<file path="config.mk">
export PLATFORM = ihp-sg13g2
export DESIGN_NAME = gray_counter_n
export DESIGN_NICKNAME = d
export VERILOG_FILES = /design/src/rtl/gray_pkg.sv /design/src/rtl/gray2bin_n.sv /design/src/rtl/gray_counter_n.sv
export SDC_FILE = /design/constraint.sdc
export NUM_CORES = 1
export LEC_CHECK = 0
export BUFFER_PORTS_ARGS = -buffer_cell sg13g2_buf_2
export CORE_AREA = 25 25 88 91
export DETAILED_ROUTE_END_ITERATION = 8
export DIE_AREA = 0 0 113 116
export GPL_ROUTABILITY_DRIVEN = 0
export GPL_TIMING_DRIVEN = 0
export PLACE_DENSITY_LB_ADDON = 0.15
export SYNTH_ARGS = -nofsm -noshare
export SYNTH_HDL_FRONTEND = slang
export SYNTH_SLANG_ARGS = --single-unit
</file>
<file path="constraint.sdc">
create_clock -name clk -period 0.8 [get_ports clk]
set_input_delay 0.04 -clock clk [delete_from_list [all_inputs] [get_ports clk]]
set_output_delay 0.04 -clock clk [all_outputs]
set_load 0.05 [all_outputs]
</file>
<file path="src/rtl/gray_pkg.sv">
// Shared Gray-code helpers and wrap-mode encodings.
// Used by gray_counter_n and by the FIFO pointer logic.
// The conversion functions work on a 32-bit container. A narrower value must
// be zero-extended before the call and truncated afterwards. Zero upper bits
// leave the result of either conversion unchanged.
package gray_pkg;

  // End-of-range behaviour selector for the WRAP parameter.
  localparam int WRAP_SAT = 0;  // hold at the end of the range
  localparam int WRAP_MOD = 1;  // modulo 2^WIDTH wrap-around

  localparam int GRAY_MAX_W = 32;

  function automatic logic [GRAY_MAX_W-1:0] bin2gray(input logic [GRAY_MAX_W-1:0] b);
    return b ^ (b >> 1);
  endfunction

  // Prefix XOR from the MSB downwards.
  function automatic logic [GRAY_MAX_W-1:0] gray2bin(input logic [GRAY_MAX_W-1:0] gv);
    logic [GRAY_MAX_W-1:0] b;
    b[GRAY_MAX_W-1] = gv[GRAY_MAX_W-1];
    for (int i = GRAY_MAX_W - 2; i >= 0; i--) begin
      b[i] = b[i+1] ^ gv[i];
    end
    return b;
  endfunction

endpackage

</file>
<file path="src/rtl/gray2bin_n.sv">
// Combinational Gray-to-binary converter.
// Ports:
//   i_gray : WIDTH-bit Gray-coded input
//   o_bin  : WIDTH-bit binary equivalent
// bin[MSB] = g[MSB], and bin[i] = bin[i+1] ^ g[i] for the lower bits. The
// XOR chain ripples from the MSB, so its depth grows linearly with WIDTH.
module gray2bin_n #(
  parameter int WIDTH = 3
) (
  input  logic [WIDTH-1:0] i_gray,
  output logic [WIDTH-1:0] o_bin
);

  assign o_bin[WIDTH-1] = i_gray[WIDTH-1];

  for (genvar gi = 0; gi < WIDTH - 1; gi++) begin : g_prefix_xor
    assign o_bin[gi] = o_bin[gi+1] ^ i_gray[gi];
  end

endmodule

</file>
<file path="src/rtl/gray_counter_n.sv">
// Registered up/down counter with a binary value and its Gray code.
// Ports:
//   clk          : clock. All state changes on the rising edge.
//   rst          : synchronous active-high reset
//   en           : count enable for this cycle
//   up           : direction (1 counts up, 0 counts down)
//   load         : load load_val this cycle (takes priority over en)
//   load_is_gray : 1 means load_val is Gray-coded, 0 means it is binary
//   load_val     : value to load
//   bin          : registered binary count
//   g            : registered Gray code of bin
//   wrap         : registered one-cycle pulse on a wrap or a blocked end step
// The same edge loads g and bin from one next-state value. g is never decoded
// after the flop, so it stays glitch-free for clock-domain crossing.
module gray_counter_n
  import gray_pkg::*;
#(
  parameter int WIDTH = 3,
  parameter int WRAP  = WRAP_MOD
) (
  input  logic             clk,
  input  logic             rst,
  input  logic             en,
  input  logic             up,
  input  logic             load,
  input  logic             load_is_gray,
  input  logic [WIDTH-1:0] load_val,
  output logic [WIDTH-1:0] bin,
  output logic [WIDTH-1:0] g,
  output logic             wrap
);

  localparam logic [WIDTH-1:0] MAX_VAL = '1;
  localparam logic [WIDTH-1:0] MIN_VAL = '0;

  logic [WIDTH-1:0] r_bin;
  logic [WIDTH-1:0] r_g;
  logic             r_wrap;

  logic [WIDTH-1:0] w_load_bin;
  logic [WIDTH-1:0] w_bin_next;
  logic [WIDTH-1:0] w_g_next;
  logic             w_wrap_next;
  logic             w_at_max;
  logic             w_at_min;

  gray2bin_n #(
    .WIDTH (WIDTH)
  ) u_gray2bin (
    .i_gray (load_val),
    .o_bin  (w_load_bin)
  );

  assign w_at_max = (r_bin == MAX_VAL);
  assign w_at_min = (r_bin == MIN_VAL);

  // Next-state mux. Load beats enable, and reset is applied in the flop
  // process. At an end of the range the step either wraps to the opposite
  // end or holds, depending on the mode. The wrap pulse is raised in both
  // cases.
  always_comb begin
    w_bin_next  = r_bin;
    w_wrap_next = 1'b0;
    if (load) begin
      w_bin_next = load_is_gray ? w_load_bin : load_val;
    end else if (en) begin
      if (up) begin
        if (w_at_max) begin
          w_wrap_next = 1'b1;
          w_bin_next  = (WRAP == WRAP_MOD) ? MIN_VAL : MAX_VAL;
        end else begin
          w_bin_next = r_bin + 1'b1;
        end
      end else begin
        if (w_at_min) begin
          w_wrap_next = 1'b1;
          w_bin_next  = (WRAP == WRAP_MOD) ? MAX_VAL : MIN_VAL;
        end else begin
          w_bin_next = r_bin - 1'b1;
        end
      end
    end
  end

  assign w_g_next = WIDTH'(bin2gray(GRAY_MAX_W'(w_bin_next)));

  always_ff @(posedge clk) begin
    if (rst) begin
      r_bin  <= '0;
      r_g    <= '0;
      r_wrap <= 1'b0;
    end else begin
      r_bin  <= w_bin_next;
      r_g    <= w_g_next;
      r_wrap <= w_wrap_next;
    end
  end

  assign bin  = r_bin;
  assign g    = r_g;
  assign wrap = r_wrap;

endmodule

</file>
==> summary.md, run 1 <==
| Metric | Value |
|---|---|
| Status | `completed` |
| Pwr dens | `between 700 and 800 nW/µm²` |
| Worst vdd ir | `~4 mV` |
| # diodes | `0` |
| Final setup fails | `0` |
| RSZ-0062 raised after global routing | `yes` |
| Clock Latency Late Sink | `roughly 150 ps` |
| DR DRC count | `0` |
| WL/cell | `roughly 22 µm` |
| Vias per cell | `slightly above 5` |
| P_leak | `approximately 0.18 µW` |
| I/O pin count | `16` |
| Ratio of cells with drive above 1 in the final layout | `~34%` |
| Commonest non-fill, non-tap cells in the layout | `buf_2, o21ai_1, a21oi_1, tiehi, xor2_1` |
| Total global routing overflow | `0` |
| Cell Area, Synth | `~820 µm²` |
| Area growth, synth to finish | `33.4%` |
| Min-delay src | `load` |
| Starting Density | `between 20% and 30%` |
| Total track usage | `~2.0%` |
| Min Hold Slack | `89.3 ps` |
| Area leader, netlist | `dfrbpq_1` |
| CP Launch Type | `flip-flop` |
| Syn_area_per_cell | `around 15 µm²` |
| WL final | `between 1500 and 2000 µm` |
| Internal power | `approximately 640 µW` |
| Die Wd | `around 110 µm` |
| Hold-fix buffers, CTS | `0` |
| Via count | `slightly above 400` |
| Slowest library cell on the worst path | `dfrbpq_2` |
| Fmax | `around 1300 MHz` |
| Power share of the combinational group | `between 20% and 30%` |
| Worst Clk Skew | `around 4.6 ps` |
| Worst Reg-to-Reg Cells | `5` |
| Tcrit/Tclk final | `97.3%` |
| Min-Delay Path Class | `in2reg` |
| Largest cells by area after synthesis | `dfrbpq_1, xor2_1, xnor2_1, a21oi_1, o21ai_1` |
| Synth cell types | `20` |
| Num CTS Buffers | `3` |
| FF+latch area | `298 µm²` |
| Pins over their slew limit | `0` |
| Placed cell areas | `1000 µm²` |
| DIE HEIGHT | `roughly 120 µm` |
| DP Wirelength | `about 1400 µm` |
| RR Startpoint | `bin[1]` |
| Type of the worst setup path | `reg2reg` |
| Switching fraction of total power | `between 20 and 25%` |
| Min cycle time layout | `between 700 and 800 ps` |
| Worst R2R Setup Slack | `approximately 22 ps` |
| Hold depth | `2` |
| Hold Path Sink | `bin[0]` |
| Share of the yosys chip area belonging to registers | `roughly 36%` |
| Critical Path AT | `a little over 800 ps` |
| Final net count | `90` |
| Max Cap Viol | `0` |
| Number of antenna violations at the first check in global routing | `0` |
| Number of global-route vias before repair | `about 430` |
| Largest net degree at the start of global routing | `9` |
| Final Core Density | `approximately 27%` |
| CTS H-tree lvls | `1` |
| # rows | `17` |
| IO Port Bufs | `15` |
| Worst-path clk slew | `about 40 ps` |
| FILL cells | `approximately 290` |
| Yosys top cell area share | `around 36%` |
| Worst slew margin | `94.8%` |
| CP cell instances | `buf_16 -> and3_1 -> o21ai_1 -> xor2_1 -> a21oi_1` |
| Net switching power | `~210 µW` |
| First drt pass iteration count | `3` |
| First-pass GRT wire length | `roughly 2700 µm` |
| Die ar. | `approximately 13,000 µm²` |
| Worst-Margin Slew | `approximately 130 ps` |
| Num Clock Sinks | `6` |
| Crit-path max cell delay | `approximately 210 ps` |
| Hold Violations, Final | `0` |
| CP Max Fanout | `4` |
| 1st-iter DRT viols | `40` |
| Clock power share | `18.5%` |
| CP endpoint kind | `flip-flop` |
| Multi-input gate area | `457 µm²` |
| Seq pwr share | `between 50% and 60%` |
| Pins over their fanout limit | `0` |
| CTS tree | `done` |
| Power Total | `around 850 µW` |
| Cells after synthesis | `53` |
| Leading cell type in the layout, fill and taps excluded | `buf_2` |
| Seq cells post-synth | `6` |
| R2r endpoint | `bin[2]` |
| Synth warn | `1` |
| Well tap count | `0` |
| Fin Setup TNS | `0 ps` |
| Clk buf depth | `2` |
| Req. time, crit path | `just over 800 ps` |
| Design Area, Final | `1090 µm²` |
| Root Driver | `buf_2` |
| Core area | `between 4000 and 5000 µm²` |
| Number of routed nets with antenna violations | `0` |
==> layout make-up <==
cell class	instances	share of cell area [%]
inverters	2	0.995
multi-input cells	41	41.8
tie cells	6	3.98
flip-flops and latches	6	27.2
plain buffers	2	2.82
clock buffers	4	3.15
repair buffers	19	20.1
==> critical path, delay by kind of cell (launching register included) <==
kind / cells / cell delay (ps)
xor gates and xnor gates: 1 / 130
and+or+nand+nor: 1 / 70
buffers and inverters: 1 / 80
AOI/OAI and AO/OA: 2 / 170
DFF: 1 / 210
==> state kept, by name, summed over array words and instances, names as in the netlist <==
signal and flops:
bin 3, g 2, wrap 1
==> metal layers <==
metal / routed length, µm / track usage [%] / up-vias
Metal3: 776 / 3.08 / 4
Metal1: - / - / 237
Metal5: 0 / 0 / -
Metal2: 945 / 4.99 / 171
Metal4: 13 / 0 / 0
==> power by group through the flow <==
| stage | clock (µW) | sequential, µW | combinational [µW] |
|---|---|---|---|
| after floorplan | 0 | 493 | 111 |
| after global placement | 0 | 452 | 218 |
| after detailed placement | 0 | 453 | 219 |
| after CTS | 166 | 451 | 228 |
| after global routing | 183 | 452 | 261 |
| final | 156 | 450 | 240 |
==> kinds of logic (layout without fill, tap and decap cells) <==
kind of cell	count (synthesis)	after routing	share of synthesized area, %
AO/OA/AOI/OAI	13	13	15.0
XOR/XNOR	9	9	15.9
buffers and inverters	5	27	7.96
flip-flops	6	6	35.8
multiplexers	1	1	2.43
other	1	6	0.885
AND/OR/NAND/NOR	18	18	21.9
==> cells in the mapped netlist <==
master    number
a21oi_1        6
dfrbpq_1       6
o21ai_1        6
xor2_1         5
nand2_1        4
nand2b_1       4
xnor2_1        4
nand3_1        3
and3_1         2
buf_8          2
inv_1          2
a221oi_1       1
buf_1          1
mux2_2         1
nand4_1        1
nor2_1         1
nor3_2         1
nor4_1         1
or4_2          1
tiehi          1
==> repair_timing <==
| action | in CTS | in global routing |
|---|---|---|
| pin swaps | 1 | 3 |
| gates resized for setup | 4 | 1 |
| endpoints found under the setup margin | 2 | 2 |
| setup buffers | 1 | 2 |
==> stage by stage <==
step,std cells,worst slack [ps]
global route,80,-42.7
global placement,73,28.0
detailed placement,74,-151
CTS,78,4.72
floorplan,58,-28.1
finish,80,21.6
==> worst max path at each step <==
stage,start,endpoint,slack [ps],cells past startpoint
floorplan,bin[0],bin[2],-30,5
detailed placement,bin[1],bin[2],-150,6
global placement,bin[0],bin[2],30,5
CTS,bin[1],bin[2],5,5
finish,bin[1],bin[2],20,5
global route,bin[1],bin[2],-40,5
(Power assumes the default switching activity.)
==> run 2, diff against run 1 <==
ABC_AREA = 1   (was not set)
==> run 2 against run 1 <==
The flow now finishes with violations (setup timing). Sequential cell count stayed put. Wire length is 6.5% lower. Area after synthesis is 15% lower. Clock power is 13% lower. Utilization is 2.5 points lower. Power is 6.6% lower. Die area stayed put. Register-to-register slack worse by 70 ps. Combinational power is 16% lower. Clock skew is 2.9 ps lower. Critical path type unchanged. Critical endpoint is now g[1]. Largest cell class unchanged.
==> summary.md, run 2 <==
| Metric | Value |
|---|---|
| Status | `complete, but fails checks` |
| Failing checks | `setup timing` |
| Post-synthesis mux area share | `0% (-2.4 points)` |
| Worst-Margin Slew | `119 ps (-11.0 ps)` |
| WL/cell | `18.4 µm (-15%)` |
| Num CTS Buffers | `3 (unchanged)` |
| Hold Violations, Final | `0 (unchanged)` |
| Fin Setup TNS | `-179 ps (-179 ps)` |
| Seq cells post-synth | `6 (unchanged)` |
| Setup ws final | `-52.2 ps (-73.8 ps)` |
| Top FF cell, synth | `dfrbpq_1` |
| Total track usage | `1.81% (-0.16 points)` |
| Starting Density | `17.5% (-3.0 points)` |
| Commonest non-fill, non-tap cells in the layout | `buf_2, nand3_1, nand2_1` |
| Power Total | `791 µW (-6.6%)` |
| Worst Reg-to-Reg Cells | `8 (+3)` |
| Pins over their slew limit | `0 (unchanged)` |
| Post-synthesis compound-gate area fraction | `6.48% (-8.6 points)` |
| RR Startpoint | `bin[0]` |
| Simple-Gate Fraction of Synth Area | `40.4% (+19 points)` |
| Ratio of cells with drive above 1 in the final layout | `34.1% (+0.34 points)` |
| Tcrit/Tclk final | `107% (+9.2 points)` |
| Min-Delay Path Class | `in2reg` |
| Die Wd | `113 µm (unchanged)` |
| Clock Latency Late Sink | `140 ps (about the same)` |
| Worst vdd ir | `1.28 mV (-69%)` |
| DR DRC count | `0 (unchanged)` |
| Clk buf depth | `2 (unchanged)` |
| Pins over their fanout limit | `0 (unchanged)` |
| Max reg flops | `3 (unchanged)` |
| Worst R2R Setup Slack | `-50 ps (-70 ps)` |
| Pwr dens | `796 nW/µm² (+2.8%)` |
| R2r endpoint | `g[1]` |
| 1st-iter DRT viols | `21 (-48%)` |
| Worst slew margin | `95.2% (+0.44 points)` |
| Yosys top cell area share | `42.0% (+6.1 points)` |
| Worst Clk Skew | `1.61 ps (-2.94 ps)` |
| Worst-path clk slew | `40 ps (about the same)` |
| Req. time, crit path | `820 ps (about the same)` |
| CTS H-tree lvls | `1 (unchanged)` |
| Largest net degree at the start of global routing | `8 (-1)` |
| Number of antenna violations at the first check in global routing | `0 (unchanged)` |
| Share of the yosys chip area belonging to registers | `42.0% (+6.1 points)` |
| Number of routed nets with antenna violations | `0 (unchanged)` |
| Max Cap Viol | `0 (unchanged)` |
| Num Clock Sinks | `6 (unchanged)` |
| Area growth, synth to finish | `42.0%` |
| Top-count cell post-synth | `nand2_1` |
| First-pass GRT wire length | `2490 µm (-6.7%)` |
| Die ar. | `13,100 µm² (unchanged)` |
| DP Wirelength | `1290 µm (-8.0%)` |
| P_leak | `0.188 µW (+1.4%)` |
| Core area | `4010 µm² (unchanged)` |
| Most frequent cells after synthesis | `nand2_1, inv_1, nand3_1, dfrbpq_1` |
| Cells after synthesis | `56 (+5.7%)` |
| Final net count | `99 (+10%)` |
| WL final | `1620 µm (-6.5%)` |
| Area leader, netlist | `dfrbpq_1` |
| RSZ-0062 raised after global routing | `yes` |
| Synth warn | `1 (unchanged)` |
| Number of global-route vias before repair | `422 (-2.8%)` |
| Vias per cell | `4.64 (-10%)` |
| CP Max Fanout | `5 (+1)` |
| # diodes | `0 (unchanged)` |
| Leading cell type in the layout, fill and taps excluded | `buf_2` |
| Final Core Density | `24.8% (-2.5 points)` |
| Critical Path AT | `870 ps (+60 ps)` |
| Largest cells by area after synthesis | `dfrbpq_1, nand3_1, nand2_1, inv_1, a21oi_1` |
| Post-synthesis xor/xnor area fraction | `2.07% (-14 points)` |
| First drt pass iteration count | `4 (+1)` |
| IO Port Bufs | `15 (unchanged)` |
| Via count | `408 (-0.97%)` |
| Fmax | `1170 MHz (-8.7%)` |
| DIE HEIGHT | `116 µm (unchanged)` |
| CP Launch Type | `flip-flop` |
| Syn_area_per_cell | `12.5 µm² (-19%)` |
| Cell Area, Synth | `700 µm² (-15%)` |
| Crit path launch | `bin[0]` |
| CTS tree | `done` |
| Type of the worst setup path | `reg2reg` |
| Combinational family with the most area after synthesis | `simple AND/OR/NAND/NOR gates` |
| CP endpoint kind | `flip-flop` |
| Root Driver | `buf_2` |
| Worst Setup EP | `g[1]` |
| Final setup fails | `4 (+4)` |
| Well tap count | `0 (unchanged)` |
| Total global routing overflow | `0 (unchanged)` |
| I/O pin count | `16 (unchanged)` |
| Min cycle time layout | `852 ps (+73.8 ps)` |
| Synth cell types | `17 (-15%)` |
| Min Hold Slack | `120 ps (+30.7 ps)` |
| FILL cells | `305 (+4.8%)` |
| # rows | `17 (unchanged)` |
-- run 2: metrics by stage --
step                      setup WS, ps  cell area (µm²)  cells
final                            -52.2              994     88
after global routing              -149              994     88
after CTS                        -52.2              962     86
after detailed placement         -64.9              876     76
after global placement           -59.4              876     76
after floorplan                  -59.7              740     61
-- run 2: how the worst min path moves through the flow --
stage	slack, ps	end	startpoint	cells after the start
global placement	250	wrap	en	3
CTS	100	wrap	en	3
finish	120	wrap	en	3
floorplan	130	wrap	en	2
detailed placement	250	wrap	en	3
global route	130	wrap	en	3
-- run 2: layout make-up --
class                      count  area (µm²)  share of cell area [%]
inverter                       9        50.8                    5.11
sequential                     6         298                    29.9
tie                            6        43.5                    4.38
timing repair buffer          24         205                    20.6
buffer                         1        7.26                   0.730
clock buffer                   3        27.2                    2.74
multi-input combinational     39         363                    36.5
-- run 2: worst max-delay path, cell delays in order, from the launching register on --
cell,delay (ps)
dfrbpq_2,220
nand3_1,130
nand2_2,60
nand2_1,50
nand2_1,40
nand3_1,90
nand2_1,50
nor2_1,30
a21oi_1,60
-- run 2: power by group --
part           internal, µW  switching [µW]
clock network          73.4            61.6
logic                  75.7             126
registers               442            11.9
total                   591             200
-- run 2: timing repair --
item	4_1_cts	5_1_grt
pin swaps	2	6
hold buffers	0	0
setup buffers	7	2
setup endpoints to repair	3	6
endpoints found under the hold margin	0	0
gates resized for setup	2	6
-- run 2: per-layer routing --
metal	share of wire (%)	routed length [µm]	GRT usage, %
Metal2	57	921	4.61
Metal3	43	693	2.80
Metal4	0.49	8	0
Metal5	0	0	0
-- run 2: logic make-up after synthesis --
| kind of cell | count (synthesis) |
|---|---|
| compound gates | 5 |
| xor+xnor | 1 |
| buf+inv | 10 |
| flops | 6 |
| other cells | 1 |
| simple gates | 33 |
==> run 3, diff against run 2 <==
MAX_ROUTING_LAYER = Metal4   (was not set)
==> run 3 against run 2 <==
The run still ends with setup timing unresolved. Worst hold slack better by 0.59 ps. Register-to-register slack hardly changed. Power hardly changed. Sequential share of layout area stayed put. Clock-buffer cell count stayed put. Cell count stayed put. Utilization stayed put. Die area stayed put. Clock power hardly changed. Via count is 0.49% lower. Critical path type unchanged. Critical endpoint unchanged.
==> summary.md, run 3 (synthesis gave the netlist of run 2 again) <==
| Metric | Value |
|---|---|
| Area growth, synth to finish | `42.0% (unchanged)` |
| Number of global-route vias before repair | `420 (-0.47%)` |
| Power Total | `790 µW (about the same)` |
| CTS H-tree lvls | `1 (unchanged)` |
| Worst-Margin Slew | `122 ps (+2.60 ps)` |
| Ratio of cells with drive above 1 in the final layout | `34.1% (unchanged)` |
| Core area | `4010 µm² (unchanged)` |
| Clock power share | `17.1% (about the same)` |
| Pwr dens | `795 nW/µm² (about the same)` |
| WL/cell | `18.3 µm (-0.55%)` |
| Cells after DPL | `76 (unchanged)` |
| GR Util Metal4 | `0% (unchanged)` |
| Die Wd | `113 µm (unchanged)` |
| Min-delay src | `en` |
| Die ar. | `13,100 µm² (unchanged)` |
| CP cell instances | `nand3_1 -> nand2_2 -> nand2_1 -> nand2_1 -> nand3_1 -> nand2_1 -> nor2_1 -> a21oi_1` |
| Clock Latency Late Sink | `140 ps (about the same)` |
| CP Max Fanout | `5 (unchanged)` |
| Status | `complete, but fails checks` |
| Hold depth | `3 (unchanged)` |
| Seq pwr share | `57.4% (about the same)` |
| Num CTS Buffers | `3 (unchanged)` |
| # rows | `17 (unchanged)` |
| Worst slew margin | `95.1% (-0.10 points)` |
| Setup ws final | `-49.2 ps (+2.96 ps)` |
| Power share of the combinational group | `25.5% (about the same)` |
| Root Driver | `buf_2` |
| FF+latch area | `298 µm² (unchanged)` |
| RSZ-0062 raised after global routing | `yes` |
| Final net count | `99 (unchanged)` |
| Number of antenna violations at the first check in global routing | `0 (unchanged)` |
| Net switching power | `199 µW (-0.29%)` |
| Tcrit/Tclk final | `106% (-0.37 points)` |
| Hold Violations, Final | `0 (unchanged)` |
| Slowest library cell on the worst path | `dfrbpq_2` |
| DP Wirelength | `1290 µm (unchanged)` |
| Failing checks | `setup timing` |
| Well tap count | `0 (unchanged)` |
| CP Launch Type | `flip-flop` |
| Total global routing overflow | `0 (unchanged)` |
| Switching fraction of total power | `25.2% (-0.053 points)` |
| Metal2 Use GR | `4.68% (+0.070 points)` |
| Max Cap Viol | `0 (unchanged)` |
| Min Hold Slack | `121 ps (+0.594 ps)` |
| Internal power | `591 µW (about the same)` |
| Num Clock Sinks | `6 (unchanged)` |
| Non-Filler Instances | `88 (unchanged)` |
| IO Port Bufs | `15 (unchanged)` |
| Grt Metal3 use | `2.77% (-0.028 points)` |
| CTS tree | `done` |
| Pins over their slew limit | `0 (unchanged)` |
| Worst Clk Skew | `1.60 ps (-0.00794 ps)` |
| 1st-iter DRT viols | `24 (+14%)` |
| FILL cells | `305 (unchanged)` |
| # diodes | `0 (unchanged)` |
| First drt pass iteration count | `2 (-2)` |
| DR DRC count | `0 (unchanged)` |
| Min-Delay Path Class | `in2reg` |
| First-pass GRT wire length | `2510 µm (+0.56%)` |
| Pins over their fanout limit | `0 (unchanged)` |
| Final setup fails | `4 (unchanged)` |
| Crit path launch | `bin[0]` |
| Clk buf depth | `2 (unchanged)` |
| Commonest non-fill, non-tap cells in the layout | `buf_2, nand3_1, nand2_1` |
| Number of routed nets with antenna violations | `0 (unchanged)` |
| Leading cell type in the layout, fill and taps excluded | `buf_2` |
| Multi-input gate area | `363 µm² (unchanged)` |
| Worst Reg-to-Reg Cells | `8 (unchanged)` |
| Worst vdd ir | `1.28 mV (about the same)` |
| Crit-path max cell delay | `220 ps (about the same)` |
| Total track usage | `2.51% (+0.70 points)` |
| Starting Density | `17.5% (unchanged)` |
| RR Startpoint | `bin[0]` |
| Min cycle time layout | `849 ps (-2.96 ps)` |
| Hold-fix buffers, CTS | `0 (unchanged)` |
| Vias per cell | `4.61 (-0.49%)` |
| Worst-path clk slew | `40 ps (about the same)` |
| Max reg flops | `3 (unchanged)` |
| DIE HEIGHT | `116 µm (unchanged)` |
| P_leak | `0.188 µW (about the same)` |
| Req. time, crit path | `820 ps (about the same)` |
| CP endpoint kind | `flip-flop` |
| Type of the worst setup path | `reg2reg` |
| Via count | `406 (-0.49%)` |
| Fmax | `1180 MHz (+0.35%)` |
| GRT busiest layer | `Metal2` |
| I/O pin count | `16 (unchanged)` |
| Largest net degree at the start of global routing | `8 (unchanged)` |
| Critical Path AT | `870 ps (about the same)` |
| Most common cell on crit path | `nand2_1` |
| WL final | `1610 µm (-0.55%)` |
run 3: cell counts in the layout (fill, tap and decap cells not counted):
No cell type changed its count.
run 3: through the flow:
step | util, % | TNS (ps) | setup slack (ps) | instance area, µm²
finish | 24.8 | -176 | -49.2 | 994
detailed placement | 21.9 | -111 | -64.9 | 876
CTS | 24.0 | -147 | -52.2 | 962
global route | 24.8 | -680 | -149 | 994
global placement | 21.9 | -94.5 | -59.4 | 876
floorplan | - | -130 | -59.7 | 740
run 3: final cells by class:
class	count	area share (%)
timing repair buffer	24	20.6
buffer	1	0.730
multi-input combinational	39	36.5
sequential	6	29.9
inverter	9	5.11
clock buffer	3	2.74
tie	6	4.38
run 3: power groups by stage:
| stage | clock (µW) | combinational, µW | sequential, µW |
|---|---|---|---|
| 3_3_place_gp | 0 | 179 | 458 |
| 6_report | 135 | 202 | 454 |
| 2_1_floorplan | 0 | 76.0 | 502 |
| 3_5_place_dp | 0 | 180 | 458 |
| 5_1_grt | 157 | 225 | 456 |
| 4_1_cts | 144 | 195 | 453 |
run 3: path summary, 6_finish.rpt:
kind / slack (ps) / end
worst max-delay path: -50 / g[1]
worst min register to register: 370 / wrap
worst max register to register: -50 / g[1]
worst min-delay path: 120 / wrap
run 3: repair_timing:
| action | in CTS | in global routing |
|---|---|---|
| endpoints found under the setup margin | 3 | 6 |
| setup buffers | 7 | 2 |
| gates resized for setup | 2 | 6 |
| pin swaps | 2 | 5 |
run 3: routing by layer:
| layer | wire (µm) | vias up |
|---|---|---|
| Metal4 | 0 | 0 |
| Metal3 | 693 | 0 |
| Metal1 | - | 238 |
| Metal2 | 921 | 168 |
| Metal5 | 0 | - |
run 3: critical path: cells and delay by family (launching register included):
family             cells  cell delay [ps]
and+or+nand+nor        7              450
AOI/OAI and AO/OA      1               60
DFF                    1              220
